===== src/rtl/coeff_token_ctrl.sv =====
// CAVLC coeff_token sequencer: owns a 32-bit MSB-first bitstream window, drives the
// external coeff_token ROM bank and decodes the 6-bit FLC table internally for nC >= 8.
module coeff_token_ctrl (
    input  logic        clk,
    input  logic        rst_n,
    input  logic [15:0] bits_in,
    input  logic        bits_valid,
    output logic        bits_ready,
    input  logic        start,
    input  logic [4:0]  nc,
    input  logic        chroma_dc,
    output logic [15:0] rom_addr,
    output logic [1:0]  rom_sel,
    input  logic [4:0]  rom_total_coeff,
    input  logic [1:0]  rom_trailing_ones,
    input  logic [4:0]  rom_num_shift,
    output logic [4:0]  total_coeff,
    output logic [1:0]  trailing_ones,
    output logic        done,
    output logic        busy,
    output logic        error
);

    typedef enum logic [2:0] {StIdle, StWait, StLookup, StApply, StErr} state_e;

    state_e      state_q, state_d;
    logic [31:0] window_q, window_d;
    logic [5:0]  bit_count_q, bit_count_d;
    logic [1:0]  rom_sel_q;
    logic        flc_q;
    logic [4:0]  res_tc_q;
    logic [1:0]  res_t1_q;
    logic [4:0]  shift_q;
    logic [4:0]  tc_q;
    logic [1:0]  t1_q;
    logic        done_q;
    logic        error_q;

    logic        accept;
    logic        consume;
    logic [5:0]  count_after;
    logic [31:0] window_after;
    logic [1:0]  sel_new;
    logic        flc_new;
    logic [4:0]  lk_tc;
    logic [1:0]  lk_t1;
    logic [4:0]  lk_shift;
    logic        shift_bad;

    // Window update: consume first, then a new word lands right after the remaining bits.
    always_comb begin
        accept       = bits_valid & bits_ready;
        consume      = (state_q == StApply);
        count_after  = bit_count_q;
        window_after = window_q;
        if (consume) begin
            count_after  = bit_count_q - {1'b0, shift_q};
            window_after = window_q << shift_q;
        end
        window_d    = window_after;
        bit_count_d = count_after;
        if (accept) begin
            window_d    = window_after | ({bits_in, 16'h0000} >> count_after);
            bit_count_d = count_after + 6'd16;
        end
    end

    always_comb begin
        if (chroma_dc)       sel_new = 2'd3;
        else if (nc < 5'd2)  sel_new = 2'd0;
        else if (nc < 5'd4)  sel_new = 2'd1;
        else                 sel_new = 2'd2;
        flc_new = (nc >= 5'd8) & ~chroma_dc;
    end

    // Result selection for the LOOKUP cycle; 6'b000011 is the FLC escape for zero coeffs.
    always_comb begin
        lk_tc     = rom_total_coeff;
        lk_t1     = rom_trailing_ones;
        lk_shift  = rom_num_shift;
        shift_bad = (rom_num_shift == 5'd0) | (rom_num_shift > 5'd16);
        if (flc_q) begin
            lk_shift  = 5'd6;
            shift_bad = 1'b0;
            if (window_q[31:26] == 6'b000011) begin
                lk_tc = 5'd0;
                lk_t1 = 2'd0;
            end else begin
                lk_tc = {1'b0, window_q[31:28]} + 5'd1;
                lk_t1 = window_q[27:26];
            end
        end
    end

    always_ff @(posedge clk or negedge rst_n) begin
        if (!rst_n) state_q <= StIdle;
        else        state_q <= state_d;
    end

    always_comb begin
        state_d = state_q;
        case (state_q)
            StIdle: begin
                if (start) state_d = (bit_count_q >= 6'd16) ? StLookup : StWait;
            end
            StWait:   if (bit_count_d >= 6'd16) state_d = StLookup;
            StLookup: state_d = shift_bad ? StErr : StApply;
            StApply:  state_d = StIdle;
            StErr:    state_d = StErr;
            default:  state_d = StIdle;
        endcase
    end

    always_comb begin
        busy          = (state_q != StIdle);
        bits_ready    = (bit_count_q <= 6'd16) & ~error_q;
        rom_addr      = window_q[31:16];
        rom_sel       = rom_sel_q;
        total_coeff   = tc_q;
        trailing_ones = t1_q;
        done          = done_q;
        error         = error_q;
    end

    always_ff @(posedge clk or negedge rst_n) begin
        if (!rst_n) begin
            window_q    <= 32'h0;
            bit_count_q <= 6'd0;
            rom_sel_q   <= 2'd0;
            flc_q       <= 1'b0;
            res_tc_q    <= 5'd0;
            res_t1_q    <= 2'd0;
            shift_q     <= 5'd0;
            tc_q        <= 5'd0;
            t1_q        <= 2'd0;
            done_q      <= 1'b0;
            error_q     <= 1'b0;
        end else begin
            window_q    <= window_d;
            bit_count_q <= bit_count_d;
            done_q      <= (state_q == StApply);
            if (state_q == StIdle && start) begin
                rom_sel_q <= sel_new;
                flc_q     <= flc_new;
            end
            if (state_q == StLookup) begin
                res_tc_q <= lk_tc;
                res_t1_q <= lk_t1;
                shift_q  <= lk_shift;
                if (shift_bad) error_q <= 1'b1;
            end
            if (state_q == StApply) begin
                tc_q <= res_tc_q;
                t1_q <= res_t1_q;
            end
        end
    end

endmodule


===== config.mk =====
export PLATFORM = ihp-sg13g2
export DESIGN_NAME = coeff_token_ctrl
export DESIGN_NICKNAME = d
export VERILOG_FILES = /design/src/rtl/coeff_token_ctrl.sv
export SDC_FILE = /design/constraint.sdc
export NUM_CORES = 1
export LEC_CHECK = 0
export ABC_AREA = 1
export BUFFER_PORTS_ARGS = -buffer_cell sg13g2_buf_2
export CAP_MARGIN = 5
export CORE_ASPECT_RATIO = 1.4
export CORE_UTILIZATION = 55
export DETAILED_ROUTE_END_ITERATION = 6
export GPL_ROUTABILITY_DRIVEN = 0
export PLACE_DENSITY = 0.76
export SKIP_CTS_REPAIR_TIMING = 1
export SLEW_MARGIN = 0
export SYNTH_ARGS = -nofsm -noshare
export SYNTH_HDL_FRONTEND = slang
export SYNTH_SLANG_ARGS = --single-unit

===== constraint.sdc =====
create_clock -name clk -period 3.7 [get_ports clk]
set_input_delay 0.74 -clock clk [delete_from_list [all_inputs] [get_ports clk]]
set_output_delay 0.74 -clock clk [all_outputs]
set_load 0.02 [all_outputs]

==> flow_summary.json, run 1 <==
{
  "cts_buffer_depth": 2,
  "final_cell_mix": "nand2_1 (219), o21ai_1 (127), nand3_1 (82), buf_1 (82), inv_1 (66)",
  "critPathKind": "reg -> reg",
  "setup_viol": 0,
  "power.share.sequential_pct": 44.9,
  "intPower_mw": 1.607,
  "fp-row-count": 42,
  "drt-pass1-iter-count": 5,
  "ios": 67,
  "antenna_found_initial": 0,
  "grt_overflow": 0,
  "clock_skew_ns": 0.01154,
  "vias": 6400,
  "path_clk_slew_ns": 0.03,
  "min-delay-path-class": "reg -> reg",
  "crit_required_ns": 3.87,
  "finalHoldViolCount": 0,
  "drc_errors": 0,
  "core_area_sq_um": 18290,
  "combPwrFrac_pct": 9.1,
  "syn_area_sq_um": 10320,
  "dieArea_sq_um": 29720,
  "tightest_slew_ns": 0.3726,
  "drv_fanout": 1,
  "yosys_warnings": 1,
  "yosysUniqueCellTypes": 30,
  "placed_cell_area_sq_um": 10800,
  "yosys.area.top_type": "dfrbpq_1",
  "reg2reg_setup_slack_ns": 1.53,
  "slew_violations": 0,
  "nets": 1022,
  "antenna_cells": 0,
  "use_metal2_pct": 28.40,
  "cts_root_buf": "buf_8",
  "finalSetupTns_ns": 0,
  "cts.sinks": 65,
  "drive_gt1_share_pct": 11.33,
  "area_growth_pct": 12.64,
  "grt_start_max_net_pins": 17,
  "wl_per_cell_um": 23.88,
  "vias_per_cell": 6.419,
  "syn_nets": 928,
  "synthCells": 890,
  "grt_pass1_vias": 6060,
  "vdd_drop_max_uv": 7953,
  "crit_path_max_fanout": 8,
  "pwr-share-clk_pct": 46.0,
  "cp-end-kind": "flop",
  "synth_flop_cell": "dfrbpq_1",
  "worstPathArrival_ns": 2.34,
  "synth_top_cell_area_share_pct": 30.85,
  "grt_use_total_pct": 10.82,
  "fin_area_sq_um": 11630,
  "drv_cap": 0,
  "violations": "fanout limit",
  "reg2reg_depth": 15,
  "switching_power_mw": 0.3997,
  "drt_iter0_drc": 628,
  "h-tree-depth": 4,
  "rsz0062_at_grt": "false",
  "synth-seq-cells": 65,
  "layout_commonest_cell": "nand2_1",
  "period_share_pct": 58.64,
  "switching_share_pct": 19.91,
  "totalWireLength_um": 23810,
  "start_util_pct": 56.45,
  "grt-busiest-layer": "Metal2",
  "slew_headroom_pct": 85.14,
  "use_metal3_pct": 15.00,
  "taps": 0,
  "leakagePower_nw": 471.2,
  "die_x_um": 150.8,
  "cts_tree": "done",
  "clk_latency_ns": 0.30,
  "post-route-min-period_ns": 2.170,
  "cp-start-kind": "flop",
  "pwr_density_cell_nw_per_um2": 172.6,
  "port_buffers": 65,
  "outcome": "complete, but fails checks",
  "grt_pass1_wl_um": 37420,
  "gr-usage-metal4_pct": 1.268,
  "cts_buffers": 17,
  "max_freq_ghz": 0.4609,
  "whs_path_depth": 2,
  "yosysSeqAreaShare_pct": 30.85,
  "dpl.hpwl_um": 19650,
  "fp.dieH_um": 197.1,
  "ys_top_cells_by_area": "dfrbpq_1 (31%), nand2_1 (15%), o21ai_1 (11%)",
  "ant_nets": 0,
  "synth.avg_cell_area_sq_um": 11.60
}
==> final cells by class <==
cell class | count | area [sq um]
fill | 1039 | 6661
multi-input combinational | 693 | 6067
sequential | 65 | 3184
timing repair buffer | 147 | 1185
clock buffer | 17 | 749.3
inverter | 60 | 361.1
clock inverter | 15 | 81.65
==> power groups by stage <==
stage	Clock, mW	Sequential (mW)	Combinational, mW
floorplan	0	0.905	0.131
global placement	0	0.906	0.175
detailed placement	0	0.907	0.179
CTS	0.931	0.900	0.181
global route	0.960	0.901	0.201
finish	0.923	0.900	0.183
==> worst max-delay path: stages (launching register included) <==
cell and delay, ns:
dfrbpq_1 0.28, inv_8 0.04, buf_1 0.20, buf_1 0.22, buf_1 0.19, buf_1 0.19, nand2b_1 0.10, o21ai_1 0.07
nand2_1 0.11, nand3_1 0.07, o21ai_1 0.09, nand2b_1 0.12, o21ai_1 0.09, nor2_1 0.07, a221oi_1 0.13, o21ai_1 0.07
==> cell usage after synthesis (9+ instances only) <==
cell type  number
nand3_1        82
nand2_2        17
mux2_1         14
dfrbpq_1       65
buf_2          14
o21ai_1       127
nand2b_1       45
inv_1          51
buf_1          49
nand2_1       219
nor2_1         64
nor3_1          9
a21oi_1        60
a22oi_1        13
==> per-stage QoR <==
stage                     utilization (%)  setup slack, ns  std cells  hold slack, ns  power [mW]
after floorplan                         -            2.282        890          0.2674       1.036
after CTS                           63.58            1.548        997          0.2935       2.012
after detailed placement            59.04            1.564        965          0.2843       1.086
after global placement              59.04            1.620        965          0.2815       1.081
final                               63.58            1.530        997          0.2922       2.007
after global routing                63.58            1.319        997          0.3134       2.062
==> kinds of logic after synthesis <==
kind of cell	count (synthesis)	share of synthesized area, %
AOI/OAI and AO/OA	208	18.91
xor gates and xnor gates	8	1.125
buffers and inverters	132	10.39
DFF	65	30.85
muxes	14	2.461
and+or+nand+nor	463	36.28
==> sequential cells by signal, indices dropped and copies added (netlist names), 3 cells and up <==
register     count
res_tc_q         5
shift_q          5
total_coeff      5
window_q        32
state_q          3
bit_count_q      6
==> worst paths after layout <==
path / from / end
max in group asynchronous: rst_n / window_q[8]
setup reg to reg: shift_q[0] / window_q[29]
setup / recovery: shift_q[0] / window_q[29]
hold reg to reg: total_coeff[0] / total_coeff[0]
min in group asynchronous: rst_n / trailing_ones[0]
hold / removal: total_coeff[0] / total_coeff[0]
==> routing by layer <==
| layer | wire [um] | vias up |
|---|---|---|
| Metal1 | - | 3179 |
| Metal2 | 12340 | 2877 |
| Metal3 | 9155 | 344 |
| Metal4 | 2313 | 0 |
| Metal5 | 0 | - |
Power figures use the tool's default switching activity.
==> run 2, diff against run 1 <==
PLACE_DENSITY = 0.79   (was 0.76)
clock period = 1.91 ns   (was 3.7 ns; I/O delays follow)
==> run 2 against run 1 <==
  * Core utilization increased by 0.76 points
  * Clock-buffer cell count did not move
  * Via count shrank 0.66%
  * Worst setup slack got worse by 1.3 ns
  * Die area stayed put
  * First-iteration DRC count fell by 7.0%
  * Non-clock buffer count up 13
  * Fmax increased by 25%
  * The flow still finishes with violations (fanout limit)
  * Clock skew rose by 0.00092 ns
  * Clock power is 94% higher
  * Sequential cell count unchanged
==> flow_summary.json, run 2 (synthesis results as in run 1) <==
{
  "violations": "fanout limit",
  "worstPathArrival_ns": 1.89,
  "drv_cap": 0,
  "fin_ws_ns": 0.1809,
  "drive_gt1_share_pct": 12.48,
  "cp-end-kind": "flop",
  "core_area_sq_um": 18290,
  "drv_fanout": 1,
  "ant_nets": 0,
  "grt_overflow": 0,
  "critPathKind": "reg -> reg",
  "vias": 6358,
  "rsz0062_at_grt": "false",
  "slew_headroom_pct": 90.59,
  "min-delay-path-class": "in -> reg",
  "start_util_pct": 56.45,
  "fp-row-count": 42,
  "fin_area_sq_um": 11770,
  "h-tree-depth": 4,
  "max_freq_ghz": 0.5783,
  "port_buffers": 65,
  "top_regs": "window_q x32, bit_count_q x6",
  "cp-start-kind": "flop",
  "tightest_slew_ns": 0.2359,
  "finalHoldViolCount": 0,
  "place_inst": 976,
  "hold_slack_ns": 0.2658,
  "antenna_found_initial": 0,
  "totalPowerFinal_mw": 3.898,
  "taps": 0,
  "period_share_pct": 90.53,
  "largest_reg_flops": 32,
  "cts_buffers": 17,
  "nets": 1035,
  "seq_area_sq_um": 3184,
  "crit_required_ns": 2.07,
  "cts_tree": "done",
  "grt_pass1_vias": 5886,
  "cts.sinks": 65,
  "drt_iter0_drc": 584,
  "layout_commonest_cell": "nand2_1",
  "leakagePower_nw": 465.8,
  "drc_errors": 0,
  "die_x_um": 150.8,
  "clock_skew_ns": 0.01246,
  "top_register": "window_q",
  "finalSetupTns_ns": 0,
  "final_util_pct": 64.35,
  "path_clk_slew_ns": 0.03,
  "dp_slack_ns": 0.1141,
  "grt_use_total_pct": 10.70,
  "crit_path_max_fanout": 8,
  "dieArea_sq_um": 29720,
  "dpl.hpwl_um": 18970,
  "post-route-min-period_ns": 1.729,
  "slew_violations": 0,
  "multiInputGateArea_sq_um": 6075,
  "pwr_density_cell_nw_per_um2": 331.2,
  "area_growth_pct": 13.99,
  "vdd_drop_max_uv": 7387,
  "grt_pass1_wl_um": 36660,
  "totalWireLength_um": 23550,
  "cts_buffer_depth": 2,
  "final_cell_mix": "nand2_1 (219), o21ai_1 (127), buf_1 (83), nand3_1 (82), buf_2 (74)",
  "fp.dieH_um": 197.1,
  "setup_viol": 0,
  "final_cells": 1010,
  "cts_root_buf": "buf_8",
  "grt_start_max_net_pins": 17,
  "clk_latency_ns": 0.30,
  "wl_per_cell_um": 23.31,
  "vias_per_cell": 6.295,
  "outcome": "complete, but fails checks",
  "fill_cells": 1026,
  "placed_cell_area_sq_um": 10900,
  "drt-pass1-iter-count": 5,
  "antenna_cells": 0,
  "ios": 67
}
run 2: cell types whose count changed in the layout (fill, tap and decap cells not counted):
cell and delta:
buf_1 +1, buf_2 +9, nor3_2 +1, buf_4 +3, nor3_1 -1
run 2: cell type report:
type                    count  share of cell area (%)
multi-input cells         693                   51.62
clock buffers              17                   6.368
repair buffers            160                   11.19
inverters                  60                   3.068
flip-flops and latches     65                   27.06
clock inverters            15                  0.6938
run 2: worst paths after layout:
path                                     to  slack [ns]        startpoint  cells after the start
min in group asynchronous        shift_q[2]        0.34             rst_n                      1
max reg2reg                    window_q[10]        0.18        state_q[2]                     10
min reg2reg                trailing_ones[1]        0.29  trailing_ones[1]                      2
max in group asynchronous    bit_count_q[3]        1.03             rst_n                      3
min                              rom_sel[0]        0.27             nc[1]                      3
max                            window_q[10]        0.18        state_q[2]                     10
run 2: where the power goes:
| part | total, mW | switching, mW | internal [mW] |
|---|---|---|---|
| sequential | 1.74 | 0.0172 | 1.73 |
| clock | 1.79 | 0.515 | 1.27 |
| combinational | 0.363 | 0.246 | 0.117 |
| total | 3.90 | 0.778 | 3.12 |
run 2: critical path: stages (launching register included):
cell	delay, ns
dfrbpq_1	0.22
nor2_2	0.07
nand2_2	0.05
buf_1	0.14
buf_1	0.23
nand2_1	0.20
a21oi_1	0.17
nand2_2	0.17
inv_1	0.16
nand2_1	0.11
nand3_1	0.06
run 2: layer usage:
| layer | GRT usage [%] | wire length [um] | vias up |
|---|---|---|---|
| Metal3 | 14.37 | 8731 | 320 |
| Metal4 | 0.9397 | 2243 | 4 |
| Metal1 | - | - | 3212 |
| Metal2 | 28.95 | 12540 | 2822 |
| Metal5 | 0 | 30 | - |
==> run 3, diff against run 2 <==
ABC_AREA = default   (was 1)
CORE_MARGIN = 18   (was default)
PLACE_DENSITY = 0.78   (was 0.79)
==> run 3 against run 2 <==
  * The flow still finishes with violations (fanout limit)
  * Sequential power up 71%
  * Die area up 16%
  * Global-route usage increased by 1.3 points
  * Clock-buffer cell count stayed put
  * Cell count grew 6.8%
  * Via count is 20% higher
  * Fmax down 7.3%
  * Design area grew 24%
  * Combinational power rose to 18 times the previous value
  * Sequential cell count unchanged
  * Critical path depth rose by 1
  * Synthesized cell count fell by 3.0%
  * Critical path type unchanged
  * Largest cell class unchanged
==> flow_summary.json, run 3 <==
{
  "antenna_cells": 0,
  "power.share.sequential_pct": 26.0,
  "slew_violations": 0,
  "drv_cap": 0,
  "worstPathArrival_ns": 2.01,
  "cts_buffer_depth": 2,
  "grt_overflow": 0,
  "taps": 0,
  "wl_metal4_um": 3852,
  "port_buffers": 65,
  "top_layer_used": "Metal5",
  "ios": 67,
  "grt_use_total_pct": 11.99,
  "layout_commonest_cell": "buf_1",
  "routed-wl-metal3_um": 11500,
  "syn_nets": 901,
  "period_share_pct": 97.62,
  "top_register": "window_q",
  "cts.sinks": 65,
  "synth-seq-cells": 65,
  "grt_start_max_net_pins": 17,
  "vias": 7627,
  "multiInputGateArea_sq_um": 7887,
  "synth_top_cell_area_share_pct": 25.88,
  "dp_slack_ns": -0.04237,
  "top_regs": "window_q x32, bit_count_q x6",
  "yosysSeqAreaShare_pct": 25.88,
  "totalWireLength_um": 31000,
  "area_growth_pct": 18.19,
  "fin_ws_ns": 0.04545,
  "start_util_pct": 56.27,
  "dpl.hpwl_um": 25070,
  "die_x_um": 162.4,
  "hp-start": "rom_num_shift[4]",
  "outcome": "complete, but fails checks",
  "vias_per_cell": 7.069,
  "drt_iter0_drc": 700,
  "crit_required_ns": 2.05,
  "intPower_mw": 6.988,
  "crit_path_max_fanout": 5,
  "dieArea_sq_um": 34590,
  "cts_root_buf": "buf_8",
  "switching_share_pct": 38.91,
  "vdd_drop_max_uv": 16310,
  "synth.most_common_cell": "mux2_1",
  "path_clk_slew_ns": 0.03,
  "yosys_warnings": 1,
  "synth_flop_cell": "dfrbpq_1",
  "synthTopCellsByCount": "mux2_1 (78), nor2_1 (76), a21oi_1 (72), o21ai_1 (69)",
  "clk_latency_ns": 0.29,
  "setup_viol": 0,
  "timing.rr.start": "bit_count_q[0]",
  "cts_tree": "done",
  "slew_headroom_pct": 86.12,
  "cp-end-kind": "flop",
  "ant_nets": 0,
  "nets": 1104,
  "grt_pass1_wl_um": 47500,
  "switching_power_mw": 4.450,
  "wl_per_cell_um": 28.73,
  "critPathKind": "reg -> reg",
  "syn_area_sq_um": 12310,
  "synth.avg_cell_area_sq_um": 14.26,
  "pwr_density_cell_nw_per_um2": 786.5,
  "largest_reg_flops": 32,
  "yosysUniqueCellTypes": 42,
  "seq_area_sq_um": 3192,
  "combPwrFrac_pct": 58.3,
  "fill_cells": 1137,
  "core_area_sq_um": 21870,
  "tightest_slew_ns": 0.3480,
  "h-tree-depth": 4,
  "yosys.area.top_type": "dfrbpq_1",
  "cts_buffers": 17,
  "leakagePower_nw": 545.4,
  "drt-pass1-iter-count": 5,
  "synthCells": 863,
  "reg2reg_depth": 11,
  "cp-startpoint": "bit_count_q[0]",
  "max_freq_ghz": 0.5363,
  "drive_gt1_share_pct": 15.85,
  "wl_metal2_um": 15590,
  "drc_errors": 0,
  "pwr-share-clk_pct": 15.7,
  "cp-start-kind": "flop",
  "violations": "fanout limit",
  "grt_pass1_vias": 6930,
  "antenna_found_initial": 0,
  "final_cell_mix": "buf_1 (169), buf_2 (109), mux2_1 (78), nor2_1 (76), o21ai_1 (69)",
  "whs_path_depth": 3,
  "clock_skew_ns": 0.005497,
  "fp.dieH_um": 213.0,
  "finalHoldViolCount": 0,
  "post-route-min-period_ns": 1.865,
  "final_util_pct": 66.51,
  "rsz0062_at_grt": "true",
  "fp-row-count": 46,
  "ys_top_cells_by_area": "dfrbpq_1 (26%), mux2_1 (12%), mux4_1 (8.7%)",
  "min-delay-path-class": "in -> reg",
  "drv_fanout": 1
}
==> run 3: path summary, 6_finish.rpt <==
check / end / slack (ns)
max in group asynchronous: total_coeff[0] / 1.07
setup / recovery: window_q[14] / 0.05
setup reg to reg: window_q[14] / 0.05
hold / removal: shift_q[4] / 0.27
hold reg to reg: rom_sel[0] / 0.28
min in group asynchronous: state_q[1] / 0.32
==> run 3: layout make-up <==
type                            instances  share of cell area (%)
Clock buffer                           17                   5.152
Clock inverter                         15                  0.5614
Inverter                               34                   1.347
Multi-Input combinational cell        659                   54.23
Sequential cell                        65                   21.94
Timing Repair Buffer                  289                   16.77
==> run 3: kinds of logic (layout without fill, tap and decap cells) <==
logic type / Yosys count / after routing / synth area share (%)
multiplexers: 108 / 108 / 20.50
AO/OA/AOI/OAI: 222 / 222 / 18.84
XOR/XNOR: 9 / 9 / 1.062
AND/OR/NAND/NOR: 320 / 320 / 23.15
buffers and inverters: 139 / 355 / 10.57
flip-flops: 65 / 65 / 25.88
==> run 3: metrics by stage <==
stage	TNS, ns	hold slack [ns]	instances	instance area (sq um)	total power [mW]
after floorplan	0	0.2623	863	12310	7.546
after global placement	-0.01981	0.2708	1034	13510	9.246
after detailed placement	-0.04709	0.2768	1034	13510	9.347
after CTS	-0.04666	0.2530	1066	14340	11.19
after global routing	-0.08534	0.2564	1079	14540	12.05
final	0	0.2712	1079	14540	11.44
==> run 3: routing by layer <==
layer	track usage, %	vias to the layer above
Metal1	-	3627
Metal2	32.94	3475
Metal3	15.43	512
Metal4	1.826	13
Metal5	0	-
==> run 3: critical path: stages (launching register included) <==
cell,delay [ns]
dfrbpq_2,0.21
nand2b_2,0.12
o21ai_1,0.25
buf_2,0.18
xnor2_1,0.13
buf_1,0.10
a22oi_1,0.12
a21oi_1,0.10
a221oi_1,0.15
buf_2,0.14
nand2b_1,0.08
nand4_1,0.14
==> run 3: power by group through the flow <==
| stage | Clock (mW) | Combinational (mW) | Sequential, mW |
|---|---|---|---|
| final | 1.80 | 6.67 | 2.98 |
| after global routing | 1.88 | 7.14 | 3.04 |
| after CTS | 1.81 | 6.41 | 2.96 |
| after detailed placement | 0 | 6.37 | 2.98 |
| after global placement | 0 | 6.28 | 2.96 |
| after floorplan | 0 | 4.71 | 2.84 |
